--- config.mk ---
export PLATFORM = ihp-sg13g2
export DESIGN_NAME = seven_seg_scan_driver
export DESIGN_NICKNAME = d
export VERILOG_FILES = /design/src/rtl/seven_seg_pkg.sv /design/src/rtl/seven_seg_glyph_rom.sv /design/src/rtl/seven_seg_scan_driver.sv
export SDC_FILE = /design/constraint.sdc
export NUM_CORES = 1
export LEC_CHECK = 0
export ABC_AREA = 1
export BUFFER_PORTS_ARGS = -buffer_cell sg13g2_buf_2
export CAP_MARGIN = 40
export CORE_MARGIN = 20
export CORE_UTILIZATION = 45
export DETAILED_ROUTE_END_ITERATION = 8
export HOLD_SLACK_MARGIN = 0.12
export PLACE_DENSITY = 0.77
export SKIP_LAST_GASP = 1
export SLEW_MARGIN = 10
export SYNTH_ARGS = -nofsm -noshare
export SYNTH_HDL_FRONTEND = slang
export SYNTH_SLANG_ARGS = --single-unit
--- constraint.sdc ---
create_clock -name clk -period 1.5 [get_ports clk]
set_clock_uncertainty 0.15 [all_clocks]
set_input_delay 0.225 -clock clk [delete_from_list [all_inputs] [get_ports clk]]
set_output_delay 0.225 -clock clk [all_outputs]
set_load 0.02 [all_outputs]
--- src/rtl/seven_seg_pkg.sv ---
// rtl/seven_seg_pkg.sv - shared glyph codes, glyph table and scan FSM encoding
package seven_seg_pkg;

  localparam logic [4:0] CODE_BLANK = 5'd16;
  localparam logic [4:0] CODE_DASH  = 5'd17;

  typedef enum logic [1:0] {
    ST_IDLE  = 2'd0,
    ST_GUARD = 2'd1,
    ST_SHOW  = 2'd2
  } scan_state_e;

  // Segment order {a,b,c,d,e,f,g}, active-high; 16 and 18..31 are blank
  function automatic logic [6:0] glyph_lookup(input logic [4:0] code);
    logic [6:0] g;
    case (code)
      5'd0:      g = 7'b1111110;
      5'd1:      g = 7'b0110000;
      5'd2:      g = 7'b1101101;
      5'd3:      g = 7'b1111001;
      5'd4:      g = 7'b0110011;
      5'd5:      g = 7'b1011011;
      5'd6:      g = 7'b1011111;
      5'd7:      g = 7'b1110000;
      5'd8:      g = 7'b1111111;
      5'd9:      g = 7'b1111011;
      5'd10:     g = 7'b1110111;
      5'd11:     g = 7'b0011111;
      5'd12:     g = 7'b1001110;
      5'd13:     g = 7'b0111101;
      5'd14:     g = 7'b1001111;
      5'd15:     g = 7'b1000111;
      CODE_DASH: g = 7'b0000001;
      default:   g = 7'b0000000;
    endcase
    return g;
  endfunction

endpackage

--- src/rtl/seven_seg_glyph_rom.sv ---
// rtl/seven_seg_glyph_rom.sv - combinational 5-bit glyph code to 7-segment decode
module seven_seg_glyph_rom
  import seven_seg_pkg::*;
(
  input  logic [4:0] code,
  output logic [6:0] seg
);

  assign seg = glyph_lookup(code);

endmodule

--- src/rtl/seven_seg_scan_driver.sv ---
// rtl/seven_seg_scan_driver.sv - multiplexed N-digit seven-segment driver with
// blank guard per slot and frame-boundary content update
module seven_seg_scan_driver
  import seven_seg_pkg::*;
#(
  parameter int NUM_DIGITS     = 4,
  parameter int REFRESH_DIV    = 12000,
  parameter int BLANK_CYCLES   = 200,
  parameter bit SEG_ACTIVE_LOW = 1'b0,
  parameter bit DIG_ACTIVE_LOW = 1'b1
) (
  input  logic                    clk,
  input  logic                    rst_n,
  input  logic                    enable,
  input  logic                    load_valid,
  output logic                    load_ready,
  input  logic [5*NUM_DIGITS-1:0] load_codes,
  input  logic [NUM_DIGITS-1:0]   load_dp,
  output logic [6:0]              seg,
  output logic                    dp,
  output logic [NUM_DIGITS-1:0]   dig,
  output logic                    frame_start
);

  localparam int CNT_W = $clog2(REFRESH_DIV);
  localparam int IDX_W = (NUM_DIGITS > 1) ? $clog2(NUM_DIGITS) : 1;

  localparam logic [CNT_W-1:0] GUARD_LAST = CNT_W'(BLANK_CYCLES - 1);
  localparam logic [CNT_W-1:0] SLOT_LAST  = CNT_W'(REFRESH_DIV - 1);
  localparam logic [IDX_W-1:0] IDX_LAST   = IDX_W'(NUM_DIGITS - 1);

  localparam logic [6:0]            SEG_OFF = {7{SEG_ACTIVE_LOW}};
  localparam logic [NUM_DIGITS-1:0] DIG_OFF = {NUM_DIGITS{DIG_ACTIVE_LOW}};
  localparam logic [5*NUM_DIGITS-1:0] CODES_RST = {NUM_DIGITS{CODE_BLANK}};

  scan_state_e             state_q, state_d;
  logic [CNT_W-1:0]        cnt_q, cnt_d;
  logic [IDX_W-1:0]        idx_q, idx_d;

  logic [5*NUM_DIGITS-1:0] act_codes_q, act_codes_d;
  logic [NUM_DIGITS-1:0]   act_dp_q, act_dp_d;
  logic [5*NUM_DIGITS-1:0] pend_codes_q, pend_codes_d;
  logic [NUM_DIGITS-1:0]   pend_dp_q, pend_dp_d;
  logic                    pend_q, pend_d;

  logic                    load_ready_q, load_ready_d;
  logic [6:0]              seg_q, seg_d;
  logic                    dp_q, dp_d;
  logic [NUM_DIGITS-1:0]   dig_q, dig_d;
  logic                    frame_start_q, frame_start_d;

  logic [4:0]              cur_code;
  logic [6:0]              cur_glyph;
  logic                    frame_edge;
  logic                    show;

  assign cur_code = act_codes_q[5*int'(idx_q) +: 5];

  seven_seg_glyph_rom u_glyph_rom (
    .code (cur_code),
    .seg  (cur_glyph)
  );

  // First GUARD cycle of digit 0 is the only point where content may change
  assign frame_edge = (state_q == ST_GUARD) && (idx_q == '0) && (cnt_q == '0);
  assign show       = enable && (state_q == ST_SHOW);

  always_comb begin
    state_d = state_q;
    cnt_d   = cnt_q;
    idx_d   = idx_q;
    if (!enable) begin
      state_d = ST_IDLE;
      cnt_d   = '0;
      idx_d   = '0;
    end else begin
      case (state_q)
        ST_IDLE: begin
          state_d = ST_GUARD;
          cnt_d   = '0;
          idx_d   = '0;
        end
        ST_GUARD: begin
          cnt_d = cnt_q + CNT_W'(1);
          if (cnt_q == GUARD_LAST) state_d = ST_SHOW;
        end
        ST_SHOW: begin
          if (cnt_q == SLOT_LAST) begin
            state_d = ST_GUARD;
            cnt_d   = '0;
            idx_d   = (idx_q == IDX_LAST) ? '0 : idx_q + IDX_W'(1);
          end else begin
            cnt_d = cnt_q + CNT_W'(1);
          end
        end
        default: begin
          state_d = ST_IDLE;
          cnt_d   = '0;
          idx_d   = '0;
        end
      endcase
    end
  end

  // Capture needs load_ready_q, which is low whenever pending is set, so a
  // capture and an apply can never happen in the same cycle.
  always_comb begin
    act_codes_d  = act_codes_q;
    act_dp_d     = act_dp_q;
    pend_codes_d = pend_codes_q;
    pend_dp_d    = pend_dp_q;
    pend_d       = pend_q;
    if (pend_q && ((state_q == ST_IDLE) || frame_edge)) begin
      act_codes_d = pend_codes_q;
      act_dp_d    = pend_dp_q;
      pend_d      = 1'b0;
    end else if (load_valid && load_ready_q) begin
      pend_codes_d = load_codes;
      pend_dp_d    = load_dp;
      pend_d       = 1'b1;
    end
    load_ready_d = !pend_d;
  end

  always_comb begin
    seg_d         = (show ? cur_glyph : 7'b0) ^ SEG_OFF;
    dp_d          = (show && act_dp_q[idx_q]) ^ SEG_ACTIVE_LOW;
    dig_d         = (show ? (NUM_DIGITS'(1) << idx_q) : '0) ^ DIG_OFF;
    frame_start_d = enable && frame_edge;
  end

  always_ff @(posedge clk or negedge rst_n) begin
    if (!rst_n) begin
      state_q       <= ST_IDLE;
      cnt_q         <= '0;
      idx_q         <= '0;
      act_codes_q   <= CODES_RST;
      act_dp_q      <= '0;
      pend_codes_q  <= CODES_RST;
      pend_dp_q     <= '0;
      pend_q        <= 1'b0;
      load_ready_q  <= 1'b1;
      seg_q         <= SEG_OFF;
      dp_q          <= SEG_ACTIVE_LOW;
      dig_q         <= DIG_OFF;
      frame_start_q <= 1'b0;
    end else begin
      state_q       <= state_d;
      cnt_q         <= cnt_d;
      idx_q         <= idx_d;
      act_codes_q   <= act_codes_d;
      act_dp_q      <= act_dp_d;
      pend_codes_q  <= pend_codes_d;
      pend_dp_q     <= pend_dp_d;
      pend_q        <= pend_d;
      load_ready_q  <= load_ready_d;
      seg_q         <= seg_d;
      dp_q          <= dp_d;
      dig_q         <= dig_d;
      frame_start_q <= frame_start_d;
    end
  end

  assign load_ready  = load_ready_q;
  assign seg         = seg_q;
  assign dp          = dp_q;
  assign dig         = dig_q;
  assign frame_start = frame_start_q;

endmodule

# Word-level counts from Yosys, hierarchy flattened
# Memory sizes are Yosys's and may differ from the RTL's.
# Index checks and enable logic that the tools add are counted.
# Widths: inputs -> output; s select.
dict set report op_classes {
  shift 2
  mul 1
  bitwise_logic 2
  n_lt_le_gt_ge 1
  addsub 2
  reduce_logical 15
  n_eq_ne 8
  mux 17
}
# cell count
set ops {}
lappend ops {{$mux 14} 2}
lappend ops {{$pmux 14 s2} 1}
lappend ops {{$shiftx 20x6->5} 1}
lappend ops {{$add 14x1->14 const B} 1}
lappend ops {{$eq 14x14->1 const B} 1}
lappend ops {{$eq 14x8->1 const B} 1}
lappend ops {{$logic_not 14->1} 1}
lappend ops {{$mux 2} 6}
lappend ops {{$logic_and 1x1->1} 7}
lappend ops {{$mux 7} 1}
lappend ops {{$ne 3x2->1 const B} 2}
lappend ops {{$pmux 2 s3} 1}
lappend ops {{$reduce_and 2->1} 3}
lappend ops {{$mul 3x2->5 const A} 1}
lappend ops {{$eq 2x2->1 const B} 2}
lappend ops {{$logic_not 2->1} 2}
lappend ops {{$mux 4} 1}
lappend ops {{$not 4->4} 1}
lappend ops {{$pmux 2 s2} 1}
lappend ops {{$shl 1x2->4 const A} 1}
lappend ops {{$lt 2x3->1 const B} 1}
lappend ops {{$mux 1} 3}
lappend ops {{$add 2x1->2 const B} 1}
lappend ops {{$bmux 1 s2} 1}
lappend ops {{other kinds (5)} 5}
dict set report totals {
  memories 1
  rom_bits 224
  register_bits 81
  word_cells 62
  input_bits 28
}
# memory depth width read_ports rd_clocked_by_memory_dff wr line
set memory_table {}
lappend memory_table {{(name not given)} 32 7 1 0 0 seven_seg_pkg.sv:16} ;# case (code)

# Logic depth before layout (Yosys ltp)
# Gate-level depths: netlist of run 1.
dict set report logic_depth {
  ltp_word 7
  mapped_depth 11
  ltp_nobuf 11
}

# By module
# Synthesis of run 1 repeated with hierarchy kept, for this count alone.
dict set report hier_totals {
  hier_cells 433
  area_unflattened_um2 6830.8
}
# mod instances area_each_um2 cells_each
set by_module_without_submodules {}
lappend by_module_without_submodules {seven_seg_scan_driver 1 6462.5 388}
lappend by_module_without_submodules {seven_seg_glyph_rom 1 368.3 45}

# Worst setup path after synthesis of run 1
# OpenSTA, ideal clock, no wires.
dict set report synth_path {
  kind {reg-to-reg}
  from {reg idx_q[1]}
  to {reg pend_codes_q[0]}
  period_less_slack_ns 1.271
  n_path_buf 2
  t_arrival_ns 1.003
  stages_incl_launch_ff 12
  setup_ns 0.118
  slack_ns 0.229
  path_cell_list {dfrbpq_1 > nor2_2 > nand4_1 > nor2_1 > nand2_1 > nand2_2 > nand2_2 > buf_4 > nand2_2 > buf_8 > nand2_2 > nand2_1}
}
dict set report synth_between {
  elab_chain_cells 7
}
# item line
set synth_rtl {}
lappend synth_rtl {{start: declaration} seven_seg_scan_driver.sv:38} ;# logic [IDX_W-1:0] idx_q, idx_d;
lappend synth_rtl {{start signal: assignment} seven_seg_scan_driver.sv:150} ;# idx_q <= idx_d;
lappend synth_rtl {{$logic_not 2->1} seven_seg_scan_driver.sv:65} ;# assign frame_edge = (state_q == ST_GUARD) && (idx_q == '0) && (cnt_q == '0);
lappend synth_rtl {{$logic_and 1x1->1 (2 in a row)} seven_seg_scan_driver.sv:65}
lappend synth_rtl {{$logic_or 1x1->1} seven_seg_scan_driver.sv:113} ;# if (pend_q && ((state_q == ST_IDLE) || frame_edge)) begin
lappend synth_rtl {{$logic_and 1x1->1} seven_seg_scan_driver.sv:113}
lappend synth_rtl {{$not 1->1 (no line)} --}
lappend synth_rtl {{$reduce_and 2->1 (no line)} --}
lappend synth_rtl {{end signal: assignment} seven_seg_scan_driver.sv:153} ;# pend_codes_q <= pend_codes_d;
lappend synth_rtl {{end: declaration} seven_seg_scan_driver.sv:42} ;# logic [5*NUM_DIGITS-1:0] pend_codes_q, pend_codes_d;
# Every way passes these cells.
# A chain may end at the register's enable or synchronous reset.

# Worst setup path after layout of run 1
dict set report layout_path {
  from {reg cnt_q[0]}
  to {reg cnt_q[11]}
}
dict set report layout_between {
  elab_chain_cells 4
}
# item line
set layout_rtl {}
lappend layout_rtl {{start: declaration} seven_seg_scan_driver.sv:37} ;# logic [CNT_W-1:0] cnt_q, cnt_d;
lappend layout_rtl {{start signal: assignment} seven_seg_scan_driver.sv:149} ;# cnt_q <= cnt_d;
lappend layout_rtl {{$add 14x1->14 / $eq 14x14->1 (equally long branches)} {seven_seg_scan_driver.sv:84, seven_seg_scan_driver.sv:93, seven_seg_scan_driver.sv:88}}
lappend layout_rtl {{$mux 14} seven_seg_scan_driver.sv:88} ;# if (cnt_q == SLOT_LAST) begin
lappend layout_rtl {{$pmux 14 s2 *} seven_seg_scan_driver.sv:77} ;# case (state_q)
lappend layout_rtl {{$mux 14 *} seven_seg_scan_driver.sv:72} ;# if (!enable) begin
lappend layout_rtl {{named net cnt_d[11]} seven_seg_scan_driver.sv:37}
# Mark *: on every way through the listed nets, which the timed path passes. The rest lies on a longest branch.

==> metrics.md, run 1 <==
| Metric | Value |
|---|---|
| Slew HR | 87.82% |
| Vias in the first global route | 3170 |
| First-pass GRT wire length | 18.54 mm |
| Core area | roughly 14000 um^2 |
| Achievable Freq | about 710 MHz |
| Worst path max stage delay | between 0.2 and 0.25 ns |
| Syn Area/Cell | 15.67 um^2 |
| Layout net count | between 500 and 600 |
| Top-area cell type share of the netlist area | 57.93% |
| Synthesized area | 6849 um^2 |
| Required @ worst endpoint | around 1.6 ns |
| DIE AREA | 26690 um^2 |
| Synth warn | 1 |
| Pre-antenna DRT Iters | 4 |
| Startpoint types | flip-flop |
| Simple-Gate Fraction of Synth Area | 28.03% |
| Chip height | 163.4 um |
| Num rows | 31 |
| Synthesized flop and latch total | 81 |
| Commonest non-fill, non-tap cell in the layout | nand2_1 |
| Starting density of the core | around 48% |
| Status | complete, but fails checks |
| Setup CP Type | reg2reg |
| Clk Latency, worst-skew pair | 0.34 ns |
| DRC Markers | 0 |
| Post-synthesis mux area share | 0% |
| Largest family of logic cells by synthesized area | simple AND/OR/NAND/NOR gates |
| Hold crit path type | reg2reg |
| Post-synthesis instance total | 437 |
| Maximum fanout along the worst path | 5 |
| I/O pin cnt | 42 |
| Die width | 163.4 um |
| Via density | roughly 5.6 |
| Crit path arrival time | 1.45 ns |
| # Max-Cap Violations | 0 |
| Crit-path slowest cell | dfrbpq_1 |
| DRT antenna net count | 0 |
| Initial DRC Count | 213 |
| Fin Hold WS | 0.1347 ns |
| Fin crit period | 1.402 ns |
| Initial antenna violation count | 0 |
| Synth area leaders | dfrbpq_1 (58%), nand2_1 (9.5%), nor2_1 (5.2%), inv_1 (4.6%), nand3_1 (4.0%) |
| GRT Total Usage | 6.032% |
| DRT Wirelength | 11.58 mm |
| CP Cell Sequence | nand2_2, nor3_2, nand4_1, buf_2, nor2_1, inv_1, nor2_2, nor2_1, nor3_1 |
| Most used cell, CP | nor2_1 |
| Largest net degree at the start of global routing | 17 |
| IO Port Bufs | 41 |
| Share of layout cells above drive strength 1 | 19.58% |
| CTS tree | built |
| Final period utilization | 93.43% |
| Power density over the cells | 795.2 nW/um^2 |
| Power, Total | 6.721 mW |
| Final Util | between 50 and 60% |
| HPWL after detailed placement | 8.578 mm |
| Failing checks | max-fanout violations |
| Max-slew violation count | 0 |
| Post-synthesis xor/xnor area fraction | 0% |
| DR vias | 3212 |
| TAP cells | 0 |
| H-Tree Depth | 4 |
| Sink Count | 81 |
| Most frequent cells in the layout | nand2_1 (87), dfrbpq_1 (79), inv_1 (72), buf_2 (50), nor2_1 (45) |
| Setup violators final | 0 |
| Clock buffer count from CTS | 17 |
| RSZ-0062 raised after global routing | no |
| Antenna Cells | 0 |
| Clock Tree Buf Depth | 2 |
| Wire length per cell | about 20 um |
| Synth cell types | 20 |
| Worst slew pin tran | around 0.31 ns |
| Compound-Gate Fraction of Synth Area | approximately 7.1% |
| Clock Pin Slew Worst Setup and Hold Paths | 0.03 ns |
| Synth area leader | dfrbpq_1 |
| Fill count | 771 |
| Pleak | between 400 and 500 nW |
| Final TNS setup | 0 ns |
| GP Congestion | 0.5049 |
| Sequential area share after synthesis | 57.93% |
| Fin. Hold Viols | 0 |
| Max-fanout violation count | 1 |
| Peak VDD IR | 14.62 mV |
| Area Growth Syn to Fin | 23.39% |
| Root Buffer | buf_4 |
| Total gr overflow | 0 |
| Crit end category | flip-flop |
| Synth Net Count | 465 |
[through the flow]
step,setup slack (ns),cells,instance area [um^2]
2_1_floorplan,0.2293,437,6849
3_3_place_gp,0.1120,508,7430
3_5_place_dp,0.08001,508,7430
4_1_cts,0.06065,567,8344
5_1_grt,0.002724,577,8451
6_report,0.09848,577,8451
[logic make-up (layout without fill, tap and decap cells)]
group           count (synthesis)  count (layout)
simple gates                  231             231
flops                          81              81
compound gates                 53              53
buf+inv                        72             212
[cells in the mapped netlist]
| cell | number |
|---|---|
| nand2b_1 | 2 |
| and2_1 | 1 |
| buf_2 | 7 |
| nand2_1 | 90 |
| nor3_2 | 2 |
| nor2b_1 | 10 |
| inv_1 | 58 |
| nor3_1 | 13 |
| nor2_1 | 49 |
| buf_8 | 2 |
| nand4_1 | 4 |
| nand3_1 | 30 |
| a21oi_1 | 21 |
| o21ai_1 | 30 |
| dfrbpq_1 | 81 |
| nor2_2 | 7 |
| buf_1 | 3 |
| a22oi_1 | 2 |
| buf_4 | 2 |
| nand2_2 | 23 |
[report_power, final]
part	internal (mW)	switching, mW	total, mW
Clock	0.834	0.576	1.41
Combinational	0.546	0.766	1.31
Sequential	3.77	0.227	4.00
[state kept, by name (all words and copies together), names as in the netlist]
signal	flops
idx_q	2
dp	1
cnt_q	14
dig	4
pend_q	1
pend_dp_q	4
load_ready	1
seg	7
state_q	2
act_dp_q	4
act_codes_q	20
pend_codes_q	20
frame_start	1
[layer usage]
layer   wire length (um)  share of wire, %  vias to the layer above  global-route usage, %
Metal1                 -                 -                     1704                      -
Metal2              6222                54                     1452                  15.12
Metal3              5114                44                       56                  9.618
Metal4               241               2.1                        0                0.01717
Metal5                 0                 0                        -                      0
[worst paths after layout]
kind,startpoint,endpoint,slack (ns),depth (start not counted)
setup reg to reg,cnt_q[0],cnt_q[11],0.1,9
setup / recovery,cnt_q[0],cnt_q[11],0.1,9
hold / removal,cnt_q[0],cnt_q[0],0.13,1
min in group asynchronous,rst_n,pend_codes_q[14],0.34,2
hold reg to reg,cnt_q[0],cnt_q[0],0.13,1
max in group asynchronous,rst_n,pend_codes_q[2],0.43,4
[layout make-up]
class	count	area [um^2]	share of cell area (%)
clock inverters	15	81.65	0.9661
repair buffers	122	1259	14.90
inverters	58	317.5	3.757
flip-flops and latches	81	3972	46.99
clock buffers	17	391.9	4.637
multi-input cells	284	2429	28.75
[worst max-delay path, delay by kind of cell (launching register included)]
kind	cells	cell delay [ns]
and+or+nand+nor	7	0.70
DFF	1	0.21
buffers and inverters	2	0.21
[repair_timing]
| item | CTS | global route |
|---|---|---|
| setup buffers | 0 | 10 |
| hold endpoints to repair | 36 | 0 |
| gates resized for setup | 0 | 11 |
| hold buffers | 27 | 0 |
| setup endpoints to repair | 0 | 50 |
(Power assumes the default switching activity.)
==> run 2, diff against run 1 <==
==> constraint.sdc (replaced) <==
create_clock -name clk -period 1.7 [get_ports clk]
set_clock_uncertainty 0.15 [all_clocks]
set_input_delay 0.255 -clock clk [delete_from_list [all_inputs] [get_ports clk]]
set_output_delay 0.255 -clock clk [all_outputs]
set_load 0.02 [all_outputs]
==> run 2 against run 1 <==
Compared with the run above:
- the run still ends with max-fanout violations unresolved
- die area did not move
- critical path depth grew 1
- worst hold slack worse by 0.0033 ns
- count of clock-buffer cells in the layout did not move
- flip-flop and latch count is the same
- sequential share of layout area is 1.1 points higher
- non-clock buffer count shrank 17
- sequential power shrank 12%
==> metrics.md, run 2 (same netlist as run 1, synthesis figures left out) <==
| Metric | Value |
|---|---|
| Status | complete, but fails checks |
| Failing checks | max-fanout violations |
| DRT antenna net count | 0 (unchanged) |
| Switching Share | 23.18% (-0.16 points) |
| First-pass GRT wire length | 18.28 mm (-1.4%) |
| Worst R2R Start | idx_q[1] |
| Pre-antenna DRT Iters | 4 (unchanged) |
| DRC Markers | 0 (unchanged) |
| Post-CTS setup buffer count | 0 (unchanged) |
| Pleak | 433.9 nW (+2.6%) |
| Fin. Hold Viols | 0 (unchanged) |
| Internal cell power | 4.484 mW (-13%) |
| Comb power frac | 18.2% (-1.3 points) |
| DR vias | 3107 (-3.3%) |
| Metal3 WL | 5.085 mm (-0.57%) |
| Layout net count | 575 (-2.9%) |
| Initial antenna violation count | 0 (unchanged) |
| Sink Count | 81 (unchanged) |
| Clk Latency, worst-skew pair | 0.34 ns (about the same) |
| Worst r2r path cells | 10 (+1) |
| Area Growth Syn to Fin | 20.45% |
| GRT Total Usage | 5.965% (-0.067 points) |
| Max-slew violation count | 0 (unchanged) |
| Achievable Freq | 654.9 MHz (-8.2%) |
| CTS resizes | 0 (unchanged) |
| Initial DRC Count | 122 (-43%) |
| DR WL Metal4 | 296 um (+23%) |
| P_sw | 1.353 mW (-14%) |
| Power density over the cells | 707.6 nW/um^2 (-11%) |
| Wire length per cell | 20.04 um (-0.15%) |
| Crit path arrival time | 1.59 ns (+0.14 ns) |
| Final TNS setup | 0 ns (unchanged) |
| Max-fanout violation count | 1 (unchanged) |
| Peak VDD IR | 7.366 mV (-50%) |
| Commonest non-fill, non-tap cell in the layout | nand2_1 |
| HPWL after detailed placement | 8.558 mm (-0.23%) |
| IO Port Bufs | 41 (unchanged) |
| Worst path max stage delay | 0.24 ns (+0.03 ns) |
| Starting density of the core | 47.57% (unchanged) |
| Required @ worst endpoint | 1.77 ns (+0.22 ns) |
| Worst Hold Endpoint | cnt_q[0] |
| Setup CP Type | reg2reg |
| TAP cells | 0 (unchanged) |
| Power, Total | 5.838 mW (-13%) |
| Final Non-Filler Cells | 560 (-2.9%) |
| DRT Wirelength | 11.22 mm (-3.1%) |
| Placed Cells | 501 (-1.4%) |
| DIE AREA | 26690 um^2 (unchanged) |
| Final Util | 57.30% (-1.4 points) |
| CTS tree | built |
| Worst r2r dst | pend_dp_q[0] |
| Chip height | 163.4 um (unchanged) |
| Hold bufs inserted after CTS | 27 (unchanged) |
| Final period utilization | 89.83% (-3.6 points) |
| # Max-Cap Violations | 0 (unchanged) |
| Worst slew pin tran | 0.2985 ns (-0.006903 ns) |
| Die width | 163.4 um (unchanged) |
| Largest net degree at the start of global routing | 17 (unchanged) |
| Core area | 14400 um^2 (unchanged) |
| H-Tree Depth | 4 (unchanged) |
| Crit end category | flip-flop |
| Fin crit period | 1.527 ns (+0.1255 ns) |
| Root Buffer | buf_4 |
| Vias in the first global route | 3191 (+0.66%) |
| I/O pin cnt | 42 (unchanged) |
| Crit-path slowest cell | dfrbpq_1 |
| Num rows | 31 (unchanged) |
| Worst Path Buf+Inv | 2 (unchanged) |
| Clock buffer count from CTS | 17 (unchanged) |
| Total gr overflow | 0 (unchanged) |
| Antenna Cells | 0 (unchanged) |
| R2r setup slk | 0.17 ns (+0.07 ns) |
| Startpoint types | flip-flop |
| Most frequent cells in the layout | nand2_1 (90), dfrbpq_1 (81), inv_1 (73), nor2_1 (49), buf_2 (45) |
| CP top delay family | simple AND/OR/NAND/NOR gates |
| Clock Tree Buf Depth | 2 (unchanged) |
| CP Cell Sequence | nor2_2, nand4_1, nor2_1, nand2_1, nand2_2, nand2_2, buf_1, buf_1, nand3_1, nand2_1 |
| Reg power frac | 60.5% (+1.0 points) |
| Clock Pin Slew Worst Setup and Hold Paths | 0.03 ns (about the same) |
| Maximum fanout along the worst path | 8 (+3) |
| RSZ-0062 raised after global routing | no |
| GP Congestion | 0.5055 (+0.12%) |
| Fill count | 771 (unchanged) |
| Regs by FF count | act_codes_q x20, pend_codes_q x20, cnt_q x14 |
| Clk network pwr share | 21.3% (+0.3 points) |
| Setup violators final | 0 (unchanged) |
| Hold crit path type | reg2reg |
| Hold path cells | 1 (unchanged) |
| Metal2 Routed Length | 5.838 mm (-6.2%) |
| Slew HR | 88.10% (+0.28 points) |
| Min-delay src | cnt_q[0] |
| Via density | 5.548 (-0.33%) |
| Share of layout cells above drive strength 1 | 16.79% (-2.8 points) |
-- run 2: changes by cell type in the layout (fill, tap and decap cells not counted), moves of 3 or more --
cell / before / now
nand2_2: 26 / 23
nor2_2: 11 / 7
buf_4: 4 / 1
nor2_1: 45 / 49
buf_2: 50 / 45
nand2_1: 87 / 90
buf_1: 41 / 33
-- run 2: power by group through the flow --
stage / Sequential, mW / Combinational, mW / Clock, mW
6_report: 3.53 / 1.06 / 1.24
5_1_grt: 3.57 / 1.21 / 1.35
4_1_cts: 3.54 / 1.06 / 1.27
3_5_place_dp: 3.57 / 1.02 / 0
3_3_place_gp: 3.55 / 0.981 / 0
2_1_floorplan: 3.49 / 0.797 / 0
-- run 2: routing by layer --
layer,GRT usage [%],vias to the layer above,part of all wire [%]
Metal3,9.830,53,45
Metal4,0,0,2.6
Metal1,-,1678,-
Metal2,14.56,1376,52
Metal5,0,-,0
-- run 2: how the worst max path moves through the flow --
stage	start	end	cells after the start
2_1_floorplan	idx_q[1]	pend_codes_q[0]	11
4_1_cts	idx_q[1]	pend_dp_q[0]	10
3_3_place_gp	idx_q[1]	pend_dp_q[0]	10
5_1_grt	idx_q[1]	pend_dp_q[1]	10
6_report	idx_q[1]	pend_dp_q[0]	10
3_5_place_dp	idx_q[1]	pend_dp_q[0]	10
-- run 2: layout make-up --
| type | instances | area [um^2] | area share (%) |
|---|---|---|---|
| clock buffer | 17 | 391.9 | 4.750 |
| clock inverter | 15 | 81.65 | 0.9897 |
| timing repair buffer | 105 | 1089 | 13.20 |
| sequential | 81 | 3968 | 48.10 |
| inverter | 58 | 315.7 | 3.827 |
| multi-input combinational | 284 | 2404 | 29.14 |
-- run 2: metrics by stage --
| step | worst slack, ns | instance area [um^2] | hold slack [ns] |
|---|---|---|---|
| 6_report | 0.1730 | 8250 | 0.1314 |
| 5_1_grt | 0.03310 | 8250 | 0.1511 |
| 4_1_cts | 0.1808 | 8250 | 0.1334 |
| 3_5_place_dp | 0.1871 | 7336 | 0.1225 |
| 3_3_place_gp | 0.2430 | 7336 | 0.1213 |
| 2_1_floorplan | 0.4293 | 6849 | 0.1090 |
==> run 3, diff against run 2 <==
==> constraint.sdc (replaced) <==
create_clock -name clk -period 1.45 [get_ports clk]
set_clock_uncertainty 0.15 [all_clocks]
set_input_delay 0.2175 -clock clk [delete_from_list [all_inputs] [get_ports clk]]
set_output_delay 0.2175 -clock clk [all_outputs]
set_load 0.02 [all_outputs]
==> run 3 against run 2 <==
Compared with the run above:
- the run still ends with max-fanout violations unresolved
- power is 20% higher
- critical path depth is 2 lower
- worst setup slack worse by 0.082 ns
- die area stayed put
- maximum frequency is 12% higher
- flip-flop and latch count stayed put
- sequential power is 17% higher
- sequential share of layout area is 1.5 points lower
- cell area is 3.3% higher
- via count is 2.4% higher
- clock power is 18% higher
- worst hold slack better by 0.0048 ns
- critical endpoint is now cnt_q[11]
==> metrics.md, run 3 (same netlist as run 1, synthesis figures left out) <==
| Metric | Value |
|---|---|
| Clock buffer count from CTS | 17 (unchanged) |
| Via density | 5.438 (-2.0%) |
| Core area | 14400 um^2 (unchanged) |
| First-pass GRT wire length | 18.40 mm (+0.63%) |
| DRT antenna net count | 0 (unchanged) |
| Pre-antenna DRT Iters | 4 (unchanged) |
| Antenna Cells | 0 (unchanged) |
| Maximum fanout along the worst path | 3 (-5) |
| DIE AREA | 26690 um^2 (unchanged) |
| P_sw | 1.629 mW (+20%) |
| Setup ws final | 0.09071 ns (-0.08226 ns) |
| Fin crit period | 1.359 ns (-0.1677 ns) |
| Hold crit path type | reg2reg |
| Fin. Hold Viols | 0 (unchanged) |
| Achievable Freq | 735.7 MHz (+12%) |
| Clock Tree Buf Depth | 2 (unchanged) |
| Fill count | 755 (-2.1%) |
| Initial antenna violation count | 0 (unchanged) |
| Switching Share | 23.32% (+0.15 points) |
| Num rows | 31 (unchanged) |
| Clk Latency, worst-skew pair | 0.34 ns (about the same) |
| Commonest non-fill, non-tap cell in the layout | nand2_1 |
| Max-fanout violation count | 1 (unchanged) |
| Largest net degree at the start of global routing | 17 (unchanged) |
| DR vias | 3181 (+2.4%) |
| H-Tree Depth | 4 (unchanged) |
| Worst Path Buf+Inv | 1 (-1) |
| Crit-path slowest cell | nand4_1 |
| Comb power frac | 19.9% (+1.7 points) |
| Peak VDD IR | 16.24 mV (+120%) |
| Most frequent cells in the layout | nand2_1 (88), dfrbpq_1 (79), inv_1 (72), buf_2 (53), buf_1 (46) |
| Required @ worst endpoint | 1.50 ns (-0.27 ns) |
| Regs by FF count | act_codes_q x20, pend_codes_q x20, cnt_q x14 |
| Worst path max stage delay | 0.23 ns (about the same) |
| DRC Markers | 0 (unchanged) |
| # Max-Cap Violations | 0 (unchanged) |
| Wire length per cell | 19.79 um (-1.2%) |
| Slew HR | 88.73% (+0.63 points) |
| Layout net count | 600 (+4.3%) |
| Power, Total | 6.983 mW (+20%) |
| Status | complete, but fails checks |
| Pleak | 421.6 nW (-2.8%) |
| Vias in the first global route | 3195 (+0.13%) |
| Total gr overflow | 0 (unchanged) |
| Sink Count | 81 (unchanged) |
| Final period utilization | 93.74% (+3.9 points) |
| Crit path arrival time | 1.41 ns (-0.18 ns) |
| Root Buffer | buf_4 |
| IO Port Bufs | 41 (unchanged) |
| Chip height | 163.4 um (unchanged) |
| Worst slew pin tran | 0.2827 ns (-0.01582 ns) |
| Setup CP Type | reg2reg |
| Power density over the cells | 819.3 nW/um^2 (+16%) |
| DR WL Metal4 | 344 um (+16%) |
| RSZ-0062 raised after global routing | yes |
| Die width | 163.4 um (unchanged) |
| Most used cell, CP | nor2_1 |
| Metal2 Routed Length | 6.111 mm (+4.7%) |
| Share of layout cells above drive strength 1 | 19.83% (+3.0 points) |
| Failing checks | max-fanout violations |
| Initial DRC Count | 169 (+39%) |
| Starting density of the core | 47.57% (unchanged) |
| Post-Place Setup Slack | 0.002507 ns (-0.1846 ns) |
| GRT Total Usage | 6.062% (+0.097 points) |
| TAP cells | 0 (unchanged) |
| I/O pin cnt | 42 (unchanged) |
| Area Growth Syn to Fin | 24.45% |
| CTS tree | built |
| Metal3 WL | 5.119 mm (+0.67%) |
| CP Cell Sequence | nand2_2, nor3_2, nand4_1, nor2_1, inv_1, nor2_2, nor2_1, nor3_1 |
| DRT Wirelength | 11.58 mm (+3.2%) |
| Crit end category | flip-flop |
| Reg power frac | 59.2% (-1.3 points) |
| Max-slew violation count | 0 (unchanged) |
| GP Congestion | 0.5033 (-0.44%) |
| Startpoint types | flip-flop |
| HPWL after detailed placement | 8.348 mm (-2.5%) |
| Clock Pin Slew Worst Setup and Hold Paths | 0.04 ns (about the same) |
| Setup violators final | 0 (unchanged) |
| Clk network pwr share | 20.9% (-0.4 points) |
| Internal cell power | 5.354 mW (+19%) |
| CP top delay family | simple AND/OR/NAND/NOR gates |
[run 3: changes by cell type in the layout (fill, tap and decap cells not counted)]
| cell | delta |
|---|---|
| buf_1 | +13 |
| buf_2 | +8 |
| buf_4 | +2 |
| buf_8 | +2 |
| dfrbpq_1 | -2 |
| dfrbpq_2 | +2 |
| inv_1 | -1 |
| inv_2 | +1 |
| nand2_1 | -2 |
| nand2_2 | +2 |
| nor2_1 | -5 |
| nor2_2 | +5 |
[run 3: cell type report]
| cell class | count | area [um^2] | area share, % |
|---|---|---|---|
| multi-input cells | 284 | 2429 | 28.50 |
| flip-flops and latches | 81 | 3972 | 46.59 |
| inverters | 58 | 317.5 | 3.725 |
| repair buffers | 130 | 1332 | 15.62 |
| clock inverters | 15 | 81.65 | 0.9579 |
| clock buffers | 17 | 391.9 | 4.598 |
[run 3: path summary, 6_finish.rpt]
path | from | slack [ns] | endpoint | cells past startpoint
setup / recovery | cnt_q[0] | 0.09 | cnt_q[11] | 8
hold / removal | pend_codes_q[4] | 0.14 | pend_codes_q[4] | 2
setup reg to reg | cnt_q[0] | 0.09 | cnt_q[11] | 8
hold reg to reg | pend_codes_q[4] | 0.14 | pend_codes_q[4] | 2
max in group asynchronous | rst_n | 0.35 | cnt_q[4] | 4
min in group asynchronous | rst_n | 0.34 | pend_codes_q[12] | 2
[run 3: what timing repair did]
item | CTS | global route
pin swaps | 0 | 9
setup buffers | 0 | 13
gates resized for setup | 1 | 20
endpoints found under the hold margin | 35 | 0
hold buffers | 27 | 0
setup endpoints to repair | 1 | 59
[run 3: routing by layer]
layer	up-vias	track usage (%)	part of all wire, %
Metal3	67	9.684	44
Metal2	1390	15.19	53
Metal4	0	0	3.0
Metal5	-	0	0
Metal1	1724	-	-
[run 3: through the flow]
stage | instances | hold slack, ns | TNS [ns] | util [%] | instance area, um^2
floorplan | 437 | 0.1090 | 0 | - | 6849
global placement | 513 | 0.1192 | 0 | 51.66 | 7439
detailed placement | 513 | 0.1303 | 0 | 51.66 | 7439
CTS | 572 | 0.1400 | -0.0004646 | 58.04 | 8357
global route | 585 | 0.1512 | -0.1936 | 59.20 | 8524
finish | 585 | 0.1362 | 0 | 59.20 | 8524
[run 3: worst reg2reg max path, stage by stage (launching register included)]
cell	delay, ns
dfrbpq_1	0.22
nand2_2	0.09
nor3_2	0.12
nand4_1	0.23
nor2_1	0.12
inv_1	0.08
nor2_2	0.07
nor2_1	0.05
nor3_1	0.09
[run 3: power groups by stage]
stage                     sequential (mW)  clock, mW  combinational (mW)
after floorplan                      4.10          0               0.935
after global placement               4.16          0                1.18
after detailed placement             4.17          0                1.23
after CTS                            4.14       1.49                1.29
after global routing                 4.18       1.57                1.57
final                                4.14       1.46                1.39
